==> config.mk <==
export PLATFORM = ihp-sg13g2
export DESIGN_NAME = cim_mem_arbiter_flat
export DESIGN_NICKNAME = d
export VERILOG_FILES = /design/src/rtl/cim_mem_arbiter_if.sv /design/src/rtl/cim_mem_arbiter.sv /design/src/flat_wrapper.sv
export SDC_FILE = /design/constraint.sdc
export NUM_CORES = 1
export LEC_CHECK = 0
export BUFFER_PORTS_ARGS = -buffer_cell sg13g2_buf_2
export CAP_MARGIN = 20
export CORE_UTILIZATION = 50
export CTS_BUF_LIST = sg13g2_buf_8 sg13g2_buf_16
export DETAILED_ROUTE_END_ITERATION = 8
export PLACE_DENSITY = 0.79
export SYNTH_ARGS = -nofsm -noshare
export SYNTH_HDL_FRONTEND = slang
export SYNTH_SLANG_ARGS = --single-unit
==> constraint.sdc <==
create_clock -name clk -period 1.4 [get_ports clk]
set_input_delay 0.21 -clock clk [delete_from_list [all_inputs] [get_ports clk]]
set_output_delay 0.21 -clock clk [all_outputs]
set_load 0.01 [all_outputs]
==> src/rtl/cim_mem_arbiter_if.sv <==
// cim_mem_arbiter_if: request/return handshakes and registered memory bundle for one cim_mem arbiter
// Requester side (index 0=BUS_FSM, 1=LOGIC_FSM, 2=MAC):
//   req_valid/req_write/req_addr/req_wdata -> arbiter, req_ready <- arbiter (one-hot or zero)
//   rd_valid (registered source tag) and rd_data (read return) <- arbiter
// Memory side (MemAccessSignals bundle):
//   mem_read_req_src/mem_write_req_src (one-hot source), mem_addr_table, mem_write_data -> cim_mem
//   mem_rd_data <- cim_mem
interface cim_mem_arbiter_if #(
  parameter int ADDR_W    = 16,
  parameter int N_STORAGE = 16
);
  logic [2:0]                 req_valid;
  logic [2:0]                 req_write;
  logic [2:0][ADDR_W-1:0]     req_addr;
  logic [2:0][N_STORAGE-1:0]  req_wdata;
  logic [2:0]                 req_ready;
  logic [2:0]                 rd_valid;
  logic [N_STORAGE-1:0]       rd_data;
  logic [2:0]                 mem_read_req_src;
  logic [2:0]                 mem_write_req_src;
  logic [2:0][ADDR_W-1:0]     mem_addr_table;
  logic [2:0][N_STORAGE-1:0]  mem_write_data;
  logic [N_STORAGE-1:0]       mem_rd_data;
  modport slave (
    input  req_valid, req_write, req_addr, req_wdata, mem_rd_data,
    output req_ready, rd_valid, rd_data,
           mem_read_req_src, mem_write_req_src, mem_addr_table, mem_write_data
  );
  modport master (
    output req_valid, req_write, req_addr, req_wdata, mem_rd_data,
    input  req_ready, rd_valid, rd_data,
           mem_read_req_src, mem_write_req_src, mem_addr_table, mem_write_data
  );
endinterface

==> src/rtl/cim_mem_arbiter.sv <==
// cim_mem_arbiter: grants one of BUS_FSM/LOGIC_FSM/MAC per cycle onto a registered cim_mem access bundle
// Ports: clk, rst (sync, active-high), bus (cim_mem_arbiter_if.slave: requests, read return,
//   memory bundle), err_clr (clears the sticky flag), err_mac_write (sticky: MAC attempted a write)
module cim_mem_arbiter #(
  parameter int ADDR_W    = 16,
  parameter int N_STORAGE = 16,
  parameter int MAX_WAIT  = 8
) (
  input  logic             clk,
  input  logic             rst,
  cim_mem_arbiter_if.slave bus,
  input  logic             err_clr,
  output logic             err_mac_write
);
  localparam int CW = $clog2(MAX_WAIT + 1);
  localparam logic [CW-1:0] SAT = CW'(MAX_WAIT);
  logic [CW-1:0] wait_logic, wait_mac;
  logic          elev_logic, elev_mac, mac_wr;
  logic [2:0]    grant, xfer;
  function automatic logic [CW-1:0] next_wait(logic [CW-1:0] c, logic valid, logic won);
    return (!valid || won) ? '0 : (c == SAT) ? SAT : c + CW'(1);
  endfunction
  // A starved source is elevated above BUS_FSM; LOGIC_FSM beats MAC when both are starved.
  always_comb begin
    elev_logic = bus.req_valid[1] && wait_logic == SAT;
    elev_mac   = bus.req_valid[2] && wait_mac == SAT;
    grant      = elev_logic         ? 3'b010 :
                 elev_mac           ? 3'b100 :
                 bus.req_valid[0]   ? 3'b001 :
                 bus.req_valid[1]   ? 3'b010 :
                 bus.req_valid[2]   ? 3'b100 : 3'b000;
    mac_wr     = grant[2] && bus.req_write[2];
    xfer       = mac_wr ? 3'b000 : grant;
  end
  assign bus.req_ready = grant;
  assign bus.rd_data   = bus.mem_rd_data;
  // MAC writes are accepted on the handshake but never reach the memory.
  always_ff @(posedge clk) begin
    if (rst) begin
      bus.mem_read_req_src  <= '0;
      bus.mem_write_req_src <= '0;
      bus.mem_addr_table    <= '0;
      bus.mem_write_data    <= '0;
      bus.rd_valid          <= '0;
      wait_logic            <= '0;
      wait_mac              <= '0;
      err_mac_write         <= 1'b0;
    end else begin
      bus.mem_read_req_src  <= xfer & ~bus.req_write;
      bus.mem_write_req_src <= xfer & bus.req_write;
      for (int i = 0; i < 3; i++) begin
        if (xfer[i]) begin
          bus.mem_addr_table[i] <= bus.req_addr[i];
          bus.mem_write_data[i] <= bus.req_wdata[i];
        end
      end
      bus.rd_valid          <= bus.mem_read_req_src;
      wait_logic            <= next_wait(wait_logic, bus.req_valid[1], grant[1]);
      wait_mac              <= next_wait(wait_mac, bus.req_valid[2], grant[2]);
      err_mac_write         <= mac_wr || (err_mac_write && !err_clr);
    end
  end
endmodule

==> src/flat_wrapper.sv <==
// flat-port wrapper written by rule: the top's interface ports become plain ports
module cim_mem_arbiter_flat 
#(
  parameter int ADDR_W    = 16,
  parameter int N_STORAGE = 16,
  parameter int MAX_WAIT  = 8
)
  (clk, rst, err_clr, err_mac_write, bus_req_valid, bus_req_write, bus_req_addr, bus_req_wdata, bus_mem_rd_data, bus_req_ready, bus_rd_valid, bus_rd_data, bus_mem_read_req_src, bus_mem_write_req_src, bus_mem_addr_table, bus_mem_write_data);
  cim_mem_arbiter_if #(.ADDR_W(ADDR_W), .N_STORAGE(N_STORAGE)) bus_i ();
  input  logic clk;
  input  logic rst;
  input  logic err_clr;
  output logic err_mac_write;
  input wire logic [$bits(bus_i.req_valid)-1:0] bus_req_valid;
  input wire logic [$bits(bus_i.req_write)-1:0] bus_req_write;
  input wire logic [$bits(bus_i.req_addr)-1:0] bus_req_addr;
  input wire logic [$bits(bus_i.req_wdata)-1:0] bus_req_wdata;
  input wire logic [$bits(bus_i.mem_rd_data)-1:0] bus_mem_rd_data;
  output wire logic [$bits(bus_i.req_ready)-1:0] bus_req_ready;
  output wire logic [$bits(bus_i.rd_valid)-1:0] bus_rd_valid;
  output wire logic [$bits(bus_i.rd_data)-1:0] bus_rd_data;
  output wire logic [$bits(bus_i.mem_read_req_src)-1:0] bus_mem_read_req_src;
  output wire logic [$bits(bus_i.mem_write_req_src)-1:0] bus_mem_write_req_src;
  output wire logic [$bits(bus_i.mem_addr_table)-1:0] bus_mem_addr_table;
  output wire logic [$bits(bus_i.mem_write_data)-1:0] bus_mem_write_data;
  assign bus_i.req_valid = bus_req_valid;
  assign bus_i.req_write = bus_req_write;
  assign bus_i.req_addr = bus_req_addr;
  assign bus_i.req_wdata = bus_req_wdata;
  assign bus_i.mem_rd_data = bus_mem_rd_data;
  assign bus_req_ready = bus_i.req_ready;
  assign bus_rd_valid = bus_i.rd_valid;
  assign bus_rd_data = bus_i.rd_data;
  assign bus_mem_read_req_src = bus_i.mem_read_req_src;
  assign bus_mem_write_req_src = bus_i.mem_write_req_src;
  assign bus_mem_addr_table = bus_i.mem_addr_table;
  assign bus_mem_write_data = bus_i.mem_write_data;
  cim_mem_arbiter #(.ADDR_W(ADDR_W), .N_STORAGE(N_STORAGE), .MAX_WAIT(MAX_WAIT)) u_core (.clk(clk), .rst(rst), .bus(bus_i), .err_clr(err_clr), .err_mac_write(err_mac_write));
endmodule
==> metrics, run 1 <==
Yosys warnings 1; nets 1046; Final Cycle Share 97.0%; Yosys top cell by area dfrbpq_1; global-route wire length before repair 34.3 mm; Ant. Diodes 0; Worst EP required 1.19 ns; Final Non-Filler Cells 938; Root Driver buf_8; Syn Inst Count 515; Max-slew headroom 91.4%; share of layout cells above drive strength 1 32.0%; Seq/Total Area, Yosys 54.3%; fmax 737 MHz; GRT Util Overall 9.69%; Via density 4.89; status finished, violations left; # DRC 0; CTS sink cnt 113; die footprint 31600 µm²; Die Wd 178 µm; Port-buffer cells 212; CP endpoint kind primary output; VDD IR-drop max 8.76 mV; DR WL/cell 25.0 µm; crit path max fanout 6; CTS tree built; via count 4591; kind of critical path reg -> out; hold slack 0.0440 ns; drt first pass iters 4; Setup violations, final 0; Synth top area share 54.3%; pwr dens 678 nW/µm²; register area 5550 µm²; Netlist cell types 29; fin worst setup slack 0.0426 ns; Worst-path clk slew 0.02 ns; min Tclk post-route 1.36 ns; clock latency on the worst-skew pair 0.37 ns; max-fanout violation count 1; Syn Area/Cell 19.8 µm²; placed insts 847; Critical Path AT 1.15 ns; DP Worst Slack 0.0175 ns; global route overflow 0; Pleak 0.451 µW; largest net degree at the start of global routing 17; Max Cap Viol 0; cell area after synthesis 10200 µm²; DRT iter0 DRCs 265; CTS Buf Count 49; core box area 19900 µm²; initial antenna violation count 0; I/O pin count 246; top post-synthesis cells by area dfrbpq_1, nor2b_1, mux2_1; Yosys reg bits 113; Hold WC Path Type in -> reg; Routed Antenna Nets 0; Starting Density 51.2%; DP HPWL 17.7 mm; Total Routed Length 23.4 mm; Tapcells 0; Worst Setup Start Kind flop; failing checks max-fanout violations; area of the multi-input gates 4030 µm²; placer congestion estimate 0.588; Site Rows 37; P&R area growth vs syn 44.7%; CTS Buffer Depth 3; RSZ-0062 raised after global routing true; clk_skew 0.00807 ns; max-slew violations 0; filler cell count 857; worst-margin pin slew 0.216 ns; vias in the first global route 4849; CTS H-tree depth 5; Die Span Y 178 µm; Final Hold Fails 0
[power by group]
group,internal (µW),switching (µW)
Clock,3410,1340
Combinational,390,290
Sequential,4540,43.7
[registers in the layout, indices dropped and copies added (netlist names)]
register / count
u_core.bus.mem_addr_table: 48
u_core.bus.mem_read_req_src: 3
u_core.bus.mem_write_data: 48
u_core.bus.mem_write_req_src: 2
u_core.bus.rd_valid: 3
u_core.err_mac_write: 1
u_core.wait_logic: 4
u_core.wait_mac: 4
[metal layers]
| layer | GRT usage [%] | wire length [µm] | part of all wire, % | vias to the layer above |
|---|---|---|---|---|
| Metal5 | 0 | 0 | 0 | - |
| Metal4 | 0.371 | 588 | 2.5 | 0 |
| Metal1 | - | - | - | 2456 |
| Metal3 | 15.3 | 10500 | 45 | 87 |
| Metal2 | 24.0 | 12400 | 53 | 2048 |
[placed cells by master (no fill, tap or decap), types with 2 or more instances in the layout]
cell type      instances
buf_1                 68
nor3_2                 2
xnor2_1                4
inv_1                 21
buf_8                 39
nor3_1                 6
nand3_1                3
inv_2                  2
nor2b_1              197
a21oi_2                2
a221oi_1               4
and2_1                 4
nand2b_1               2
and3_1                 2
buf_4                  2
tiehi                113
buf_16                16
mux2_1                93
dfrbpq_2               7
nor2_2                 2
dlygate4sd3_1          2
dfrbpq_1             106
buf_2                223
nand2_1                6
mux2_2                 3
[timing repair]
action,CTS,global route
hold buffers,2,0
pin swaps,3,5
setup buffers,8,19
endpoints found under the setup margin,2,48
gates resized for setup,12,9
hold endpoints to repair,3,0
[path summary, 6_finish.rpt]
| path | startpoint | end | slack, ns | cells past startpoint |
|---|---|---|---|---|
| max | u_core.wait_logic[2] | bus_req_ready[0] | 0.04 | 6 |
| min | err_clr | u_core.err_mac_write | 0.04 | 3 |
| max reg2reg | u_core.wait_mac[0] | u_core.bus.mem_write_data[32] | 0.08 | 7 |
| min reg2reg | u_core.bus.mem_read_req_src[1] | u_core.bus.rd_valid[1] | 0.28 | 1 |
[final cells by class]
| type | count | area share, % |
|---|---|---|
| Tie cell | 114 | 5.61 |
| Sequential cell | 113 | 37.6 |
| Clock inverter | 15 | 0.553 |
| Clock buffer | 49 | 10.2 |
| Multi-Input combinational cell | 338 | 27.3 |
| Timing Repair Buffer | 301 | 18.4 |
| Inverter | 8 | 0.320 |
[cells in the mapped netlist]
| master | count |
|---|---|
| a21o_1 | 1 |
| dfrbpq_1 | 113 |
| tiehi | 1 |
| mux2_1 | 93 |
| nand2_1 | 6 |
| nor2_2 | 1 |
| xnor2_1 | 4 |
| nor2b_1 | 197 |
| a221oi_1 | 4 |
| inv_1 | 7 |
| mux2_2 | 3 |
| buf_2 | 2 |
| nor3_1 | 8 |
| inv_2 | 1 |
| and3_1 | 2 |
| buf_8 | 4 |
| nand2b_1 | 3 |
| or2_1 | 1 |
| nor2_1 | 2 |
| nor4_1 | 1 |
| buf_1 | 40 |
| tielo | 1 |
| xor2_1 | 1 |
| buf_4 | 5 |
| buf_16 | 3 |
| nand3_1 | 3 |
| a21oi_1 | 3 |
| nor2b_2 | 1 |
| and2_1 | 4 |
[logic make-up (layout without fill, tap and decap cells)]
| family | Yosys count | after routing | share of synthesized area (%) |
|---|---|---|---|
| xor+xnor | 5 | 5 | 0.711 |
| compound gates | 8 | 8 | 0.960 |
| other cells | 2 | 114 | 0.142 |
| mux | 96 | 96 | 17.1 |
| simple gates | 229 | 229 | 20.4 |
| flops | 113 | 113 | 54.3 |
| buf+inv | 62 | 373 | 6.44 |
[per-stage QoR]
| stage | util, % | setup TNS (ns) | instance area (µm²) | power [µW] |
|---|---|---|---|---|
| after global routing | 74.0 | -0.151 | 14800 | 10300 |
| final | 74.0 | 0 | 14800 | 10000 |
| after CTS | 73.4 | -0.0212 | 14600 | 10000 |
| after detailed placement | 64.7 | 0 | 12900 | 5260 |
| after floorplan | - | 0 | 11000 | 5000 |
| after global placement | 64.7 | 0 | 12900 | 5240 |
[critical path, stage by stage, from the launching register on]
cell and delay (ns):
dfrbpq_2 0.19, nand2b_2 0.10, nor2_2 0.05, a221oi_1 0.14
buf_2 0.14, buf_8 0.09, buf_8 0.07
Power figures use the tool's default switching activity.
==> run 2: changes to the inputs <==
--- a/config.mk
+++ b/config.mk
@@ -8,5 +8,5 @@
 export BUFFER_PORTS_ARGS = -buffer_cell sg13g2_buf_2
-export CAP_MARGIN = 20
 export CORE_UTILIZATION = 50
 export CTS_BUF_LIST = sg13g2_buf_8 sg13g2_buf_16
+export CTS_CLUSTER_SIZE = 4
 export DETAILED_ROUTE_END_ITERATION = 8
==> constraint.sdc (replaced) <==
create_clock -name clk -period 1.4 [get_ports clk]
set_input_delay 0.14 -clock clk [delete_from_list [all_inputs] [get_ports clk]]
set_output_delay 0.14 -clock clk [all_outputs]
set_load 0.01 [all_outputs]
==> metrics, run 2 (synthesis gave the netlist of run 1 again) <==
CP endpoint kind primary output (unchanged); Pleak 0.457 µW (was 0.451 µW); CTS sink cnt 113 (unchanged); Worst-path clk slew 0.02 ns (about the same); share of layout cells above drive strength 1 31.6% (was 32.0%); status finished, violations left (unchanged); most common cell after layout, fill and taps aside buf_2 (unchanged); # DRC 0 (unchanged); Tot Pwr 9980 µW (was 10000 µW); die footprint 31600 µm² (unchanged); Ant. Diodes 0 (unchanged); worst-margin pin slew 0.200 ns (was 0.216 ns); CP delay by family, top buffers and inverters (unchanged); Port-buffer cells 212 (unchanged); CTS Buffer Depth 3 (unchanged); vias in the first global route 4829 (was 4849); min Tclk post-route 1.34 ns (was 1.36 ns); global-route wire length before repair 34.2 mm (was 34.3 mm); DP HPWL 18.1 mm (was 17.7 mm); hold slack 0.0149 ns (was 0.0440 ns); CTS tree built (unchanged); Die Span Y 178 µm (unchanged); Root Driver buf_8 (unchanged); Via density 4.85 (was 4.89); CTS Buf Count 49 (unchanged); VDD IR-drop max 8.12 mV (was 8.76 mV); Critical Path Slowest Stage Cell dfrbpq_2 (unchanged); Worst EP required 1.26 ns (was 1.19 ns); via count 4472 (was 4591); reg-to-reg endpoint u_core.bus.mem_write_data[34] (was u_core.bus.mem_write_data[32]); initial antenna violation count 0 (unchanged); most used cell, CP buf_8 (unchanged); core box area 19900 µm² (unchanged); largest registers u_core.bus.mem_addr_table x48, u_core.bus.mem_write_data x48 (unchanged); Routed Antenna Nets 0 (unchanged); r2r startpoint u_core.wait_mac[2] (was u_core.wait_mac[0]); largest net degree at the start of global routing 17 (unchanged); Setup Total Neg Slack 0 ns (unchanged); fin worst setup slack 0.0622 ns (was 0.0426 ns); DR WL/cell 24.8 µm (was 25.0 µm); kind of critical path reg -> out (unchanged); crit path cell chain nand2b_2 -> nor2_2 -> a221oi_1 -> buf_2 -> buf_8 -> buf_8 -> buf_8 (was nand2b_2 -> nor2_2 -> a221oi_1 -> buf_2 -> buf_8 -> buf_8); CP Buf/Inv Count 4 (was 3); fmax 748 MHz (was 737 MHz); global route overflow 0 (unchanged); DRT iter0 DRCs 273 (was 265); nets 1031 (was 1046); max-fanout violation count 1 (unchanged); failing checks max-fanout violations (unchanged); GRT Util Overall 9.64% (was 9.69%); Starting Density 51.2% (unchanged); pwr dens 680 nW/µm² (was 678 nW/µm²); most frequent cells in the layout buf_2, nor2b_1, tiehi (unchanged); crit path max fanout 8 (was 6); clk_skew 0.00777 ns (was 0.00807 ns); drt first pass iters 4 (unchanged); Max-slew headroom 92.0% (was 91.4%); DP Worst Slack 0.0938 ns (was 0.0175 ns); Site Rows 37 (unchanged); Total Routed Length 22.9 mm (was 23.4 mm); Critical Path AT 1.20 ns (was 1.15 ns); Hold WC Path Type in -> reg (unchanged); worst r2r path cells 7 (unchanged); CTS H-tree depth 5 (unchanged); FF-to-FF setup slack 0.10 ns (was 0.08 ns); critical path's largest stage delay 0.19 ns (about the same); filler cell count 858 (was 857); Die Wd 178 µm (unchanged); Tapcells 0 (unchanged); Worst Setup Start Kind flop (unchanged); placer congestion estimate 0.576 (was 0.588); P&R area growth vs syn 43.8% (was 44.7%); Final Cycle Share 95.6% (was 97.0%); Final Hold Fails 0 (unchanged); hold worst-path end u_core.wait_mac[1] (was u_core.err_mac_write); clock latency on the worst-skew pair 0.36 ns (was 0.37 ns); Setup violations, final 0 (unchanged); max-slew violations 0 (unchanged); Max Cap Viol 0 (unchanged); critical hold path startpoint bus_req_valid[2] (was err_clr); WHS Path Cells 3 (unchanged); I/O pin count 246 (unchanged)
[run 2: cell types whose count changed in the layout (fill, tap and decap cells not counted), sizes merged]
cell         before  now
buf             348  331
dlygate4sd3       2    4
[run 2: power breakdown]
part | internal [µW] | switching [µW] | total, µW
registers | 4540 | 42.9 | 4580
logic | 389 | 288 | 677
clock network | 3410 | 1320 | 4730
[run 2: final cells by class]
cell class | instances | area [µm²] | share of cell area [%]
multi-input cells | 338 | 4040 | 27.5
clock inverters | 15 | 81.6 | 0.556
repair buffers | 286 | 2640 | 18.0
inverters | 8 | 45.4 | 0.309
flip-flops and latches | 113 | 5540 | 37.8
tie cells | 114 | 827 | 5.64
clock buffers | 49 | 1500 | 10.3
[run 2: metal layers]
metal / up-vias / wire length, µm / track usage (%)
Metal4: 0 / 383 / 0.328
Metal1: 2442 / - / -
Metal3: 61 / 10000 / 15.1
Metal5: - / 0 / 0
Metal2: 1969 / 12500 / 24.2
[run 2: worst max path at each step]
stage                                    start                             to  slack (ns)  depth (start not counted)
after floorplan             u_core.wait_mac[0]  u_core.bus.mem_addr_table[32]        0.30                          7
after global placement        bus_req_valid[2]  u_core.bus.mem_addr_table[37]        0.13                          7
after detailed placement      bus_req_valid[2]  u_core.bus.mem_addr_table[37]        0.09                          7
after CTS                   u_core.wait_mac[0]               bus_req_ready[1]      -0.003                          7
after global routing        u_core.wait_mac[2]  u_core.bus.mem_write_data[32]       -0.02                          7
final                     u_core.wait_logic[2]               bus_req_ready[0]        0.06                          7
[run 2: metrics by stage]
stage	instance area (µm²)	cells	util [%]
2_1_floorplan	11000	627	-
3_3_place_gp	12900	847	64.5
3_5_place_dp	12900	847	64.5
4_1_cts	14500	917	73.0
5_1_grt	14700	923	73.6
6_report	14700	923	73.6
[run 2: tightest hold or removal path: cells and delay by family]
kind	cells	cell delay, ns
AND/OR/NAND/NOR	2	0.13
buffers and inverters	1	0.07
[run 2: what timing repair did]
action | CTS | global route
hold endpoints to repair | 6 | 0
setup buffers | 2 | 7
pin swaps | 2 | 5
endpoints found under the setup margin | 2 | 29
resized for setup | 8 | 12
hold buffers | 4 | 0
==> run 3: changes to the inputs <==
Settings changed: ABC_AREA set to 1, CTS_CLUSTER_DIAMETER set to 30, PLACE_DENSITY 0.79 to 0.78.
==> metrics, run 3 <==
crit path max fanout 8 (unchanged); Pleak 0.454 µW (was 0.457 µW); hold slack 0.0188 ns (was 0.0149 ns); largest net degree at the start of global routing 17 (unchanged); Synth top area share 52.3% (was 54.3%); Tapcells 0 (unchanged); CTS Buffer Depth 3 (unchanged); min Tclk post-route 1.30 ns (was 1.34 ns); vias in the first global route 5756 (was 4829); Placed Area 13300 µm² (was 12900 µm²); Netlist cell types 24 (was 29); Ant. Diodes 0 (unchanged); # DRC 0 (unchanged); fin worst setup slack 0.0995 ns (was 0.0622 ns); VDD IR-drop max 10.5 mV (was 8.12 mV); Hold WC Path Type in -> reg (unchanged); nets 1273 (was 1031); max-fanout violation count 1 (unchanged); Clock power frac 47.0% (was 47.3%); status finished, violations left (unchanged); Tot Pwr 10100 µW (was 9980 µW); fmax 769 MHz (was 748 MHz); top post-synthesis cells by area dfrbpq_1, nand2_1, nor2_1 (was dfrbpq_1, nor2b_1, mux2_1); Critical Path AT 1.16 ns (was 1.20 ns); Final Hold Fails 0 (unchanged); Via density 4.81 (was 4.85); CTS sink cnt 113 (unchanged); GRT Util Overall 10.1% (was 9.64%); Max Cap Viol 0 (unchanged); Yosys reg bits 113 (unchanged); Metal4 wire length 555 µm (was 383 µm); FF-to-FF setup slack 0.1 ns (was 0.10 ns); DP Worst Slack 0.0991 ns (was 0.0938 ns); Metal2 WL 13.7 mm (was 12.5 mm); global-route wire length before repair 38.2 mm (was 34.2 mm); Net Sw Power 1760 µW (was 1650 µW); count leader, synth dfrbpq_1 (was nor2b_1); most common cell after layout, fill and taps aside buf_2 (unchanged); Max-slew headroom 89.3% (was 92.0%); Seq/Total Area, Yosys 52.3% (was 54.3%); Sw Ratio 17.4% (was 16.5%); most frequent cells in the layout buf_2, inv_1, dfrbpq_1, tiehi, nor2_1 (was buf_2, nor2b_1, tiehi); drt first pass iters 4 (unchanged); Syn Area/Cell 14.6 µm² (was 19.8 µm²); Setup violations, final 0 (unchanged); top routing layer in use Metal4 (unchanged); failing checks max-fanout violations (unchanged); DP HPWL 18.3 mm (was 18.1 mm); pwr dens 648 nW/µm² (was 680 nW/µm²); Worst-path clk slew 0.02 ns (about the same); Root Driver buf_8 (unchanged); Final Cycle Share 92.9% (was 95.6%); Worst Setup Start Kind flop (unchanged); Port-buffer cells 212 (unchanged); largest registers u_core.bus.mem_addr_table x48, u_core.bus.mem_write_data x48 (unchanged); I/O pin count 246 (unchanged); max-slew violations 0 (unchanged); DRT iter0 DRCs 189 (was 273); post-route cell area 15600 µm² (was 14700 µm²); CP endpoint kind primary output (unchanged); share of layout cells above drive strength 1 27.7% (was 31.6%); clock latency on the worst-skew pair 0.36 ns (about the same); CTS H-tree depth 5 (unchanged); DR WL/cell 21.1 µm (was 24.8 µm); Routed Antenna Nets 0 (unchanged); Starting Density 50.8% (was 51.2%); initial antenna violation count 0 (unchanged); Die Wd 180 µm (was 178 µm); ys flop type dfrbpq_1 (unchanged); commonest cells in the synthesized netlist dfrbpq_1, inv_1, nand2_1 (was nor2b_1, dfrbpq_1, mux2_1); P&R area growth vs syn 47.7% (was 43.8%); Worst EP required 1.26 ns (about the same); placer congestion estimate 0.550 (was 0.576); clk_skew 0.00780 ns (was 0.00777 ns); die footprint 32600 µm² (was 31600 µm²); Syn Inst Count 725 (was 515); core box area 20800 µm² (was 19900 µm²); Flop pwr share 45.7% (was 45.9%); CTS Buf Count 49 (unchanged); Site Rows 38 (was 37); CTS tree built (unchanged); global route overflow 0 (unchanged); Total Routed Length 24.5 mm (was 22.9 mm); Int Pwr 8350 µW (was 8340 µW); Yosys warnings 1 (unchanged); Metal3 WL 10.3 mm (was 10.0 mm); kind of critical path reg -> out (unchanged); cell area after synthesis 10600 µm² (was 10200 µm²); Die Span Y 180 µm (was 178 µm); via count 5601 (was 4472); Yosys top cell by area dfrbpq_1 (unchanged); Comb pwr share 7.3% (was 6.8%); worst-margin pin slew 0.269 ns (was 0.200 ns)
## run 3: cells by family (layout without fill, tap and decap cells)
family | Yosys count | count (layout) | share of synthesized area, %
XOR/XNOR | 4 | 4 | 0.549
flip-flops | 113 | 113 | 52.3
AO/OA/AOI/OAI | 33 | 33 | 2.83
buffers and inverters | 179 | 507 | 11.8
AND/OR/NAND/NOR | 394 | 394 | 32.3
other | 2 | 114 | 0.137
## run 3: layer usage
layer,track usage (%),vias to the layer above
Metal1,-,3067
Metal2,26.3,2437
Metal3,15.1,97
Metal4,0.137,0
Metal5,0,-
## run 3: power by group through the flow
| stage | Combinational, µW | Sequential (µW) | Clock [µW] |
|---|---|---|---|
| global route | 823 | 4630 | 4980 |
| detailed placement | 660 | 4650 | 0 |
| CTS | 732 | 4620 | 4810 |
| floorplan | 344 | 4670 | 0 |
| finish | 742 | 4620 | 4760 |
| global placement | 647 | 4650 | 0 |
## run 3: layout make-up
class / count / area, µm²
fillers: 948 / 5200
clock buffers: 49 / 1500
inverters: 107 / 590
tie cells: 114 / 827
multi-input cells: 431 / 3800
flip-flops and latches: 113 / 5540
repair buffers: 336 / 3280
clock inverters: 15 / 81.6
## run 3: timing repair
item / 4_1_cts / 5_1_grt
setup endpoints to repair: 3 / 12
hold endpoints to repair: 41 / 0
hold buffers: 37 / 0
gates resized for setup: 8 / 13
setup buffers: 4 / 5
pin swaps: 3 / 5
## run 3: worst paths after layout
check,startpoint,end,cells past startpoint
max,u_core.wait_mac[3],bus_req_ready[0],8
min,bus_req_valid[1],u_core.wait_logic[1],3
max reg2reg,u_core.wait_mac[3],u_core.bus.mem_write_data[15],10
min reg2reg,u_core.bus.mem_read_req_src[0],u_core.bus.rd_valid[0],1
## run 3: critical path, stage by stage (launching register included)
cell and delay, ns:
dfrbpq_1 0.17, inv_2 0.04, nor2_2 0.06, nand3_1 0.13, buf_2 0.12, nand2_2 0.05
inv_4 0.04, buf_4 0.10, buf_2 0.09
## run 3: stage by stage
stage	util (%)	setup TNS, ns	std cells
after floorplan	-	0	837
after global placement	63.8	0	1055
after detailed placement	63.8	0	1055
after CTS	74.6	0	1160
after global routing	75.0	-0.0201	1165
final	75.0	0	1165
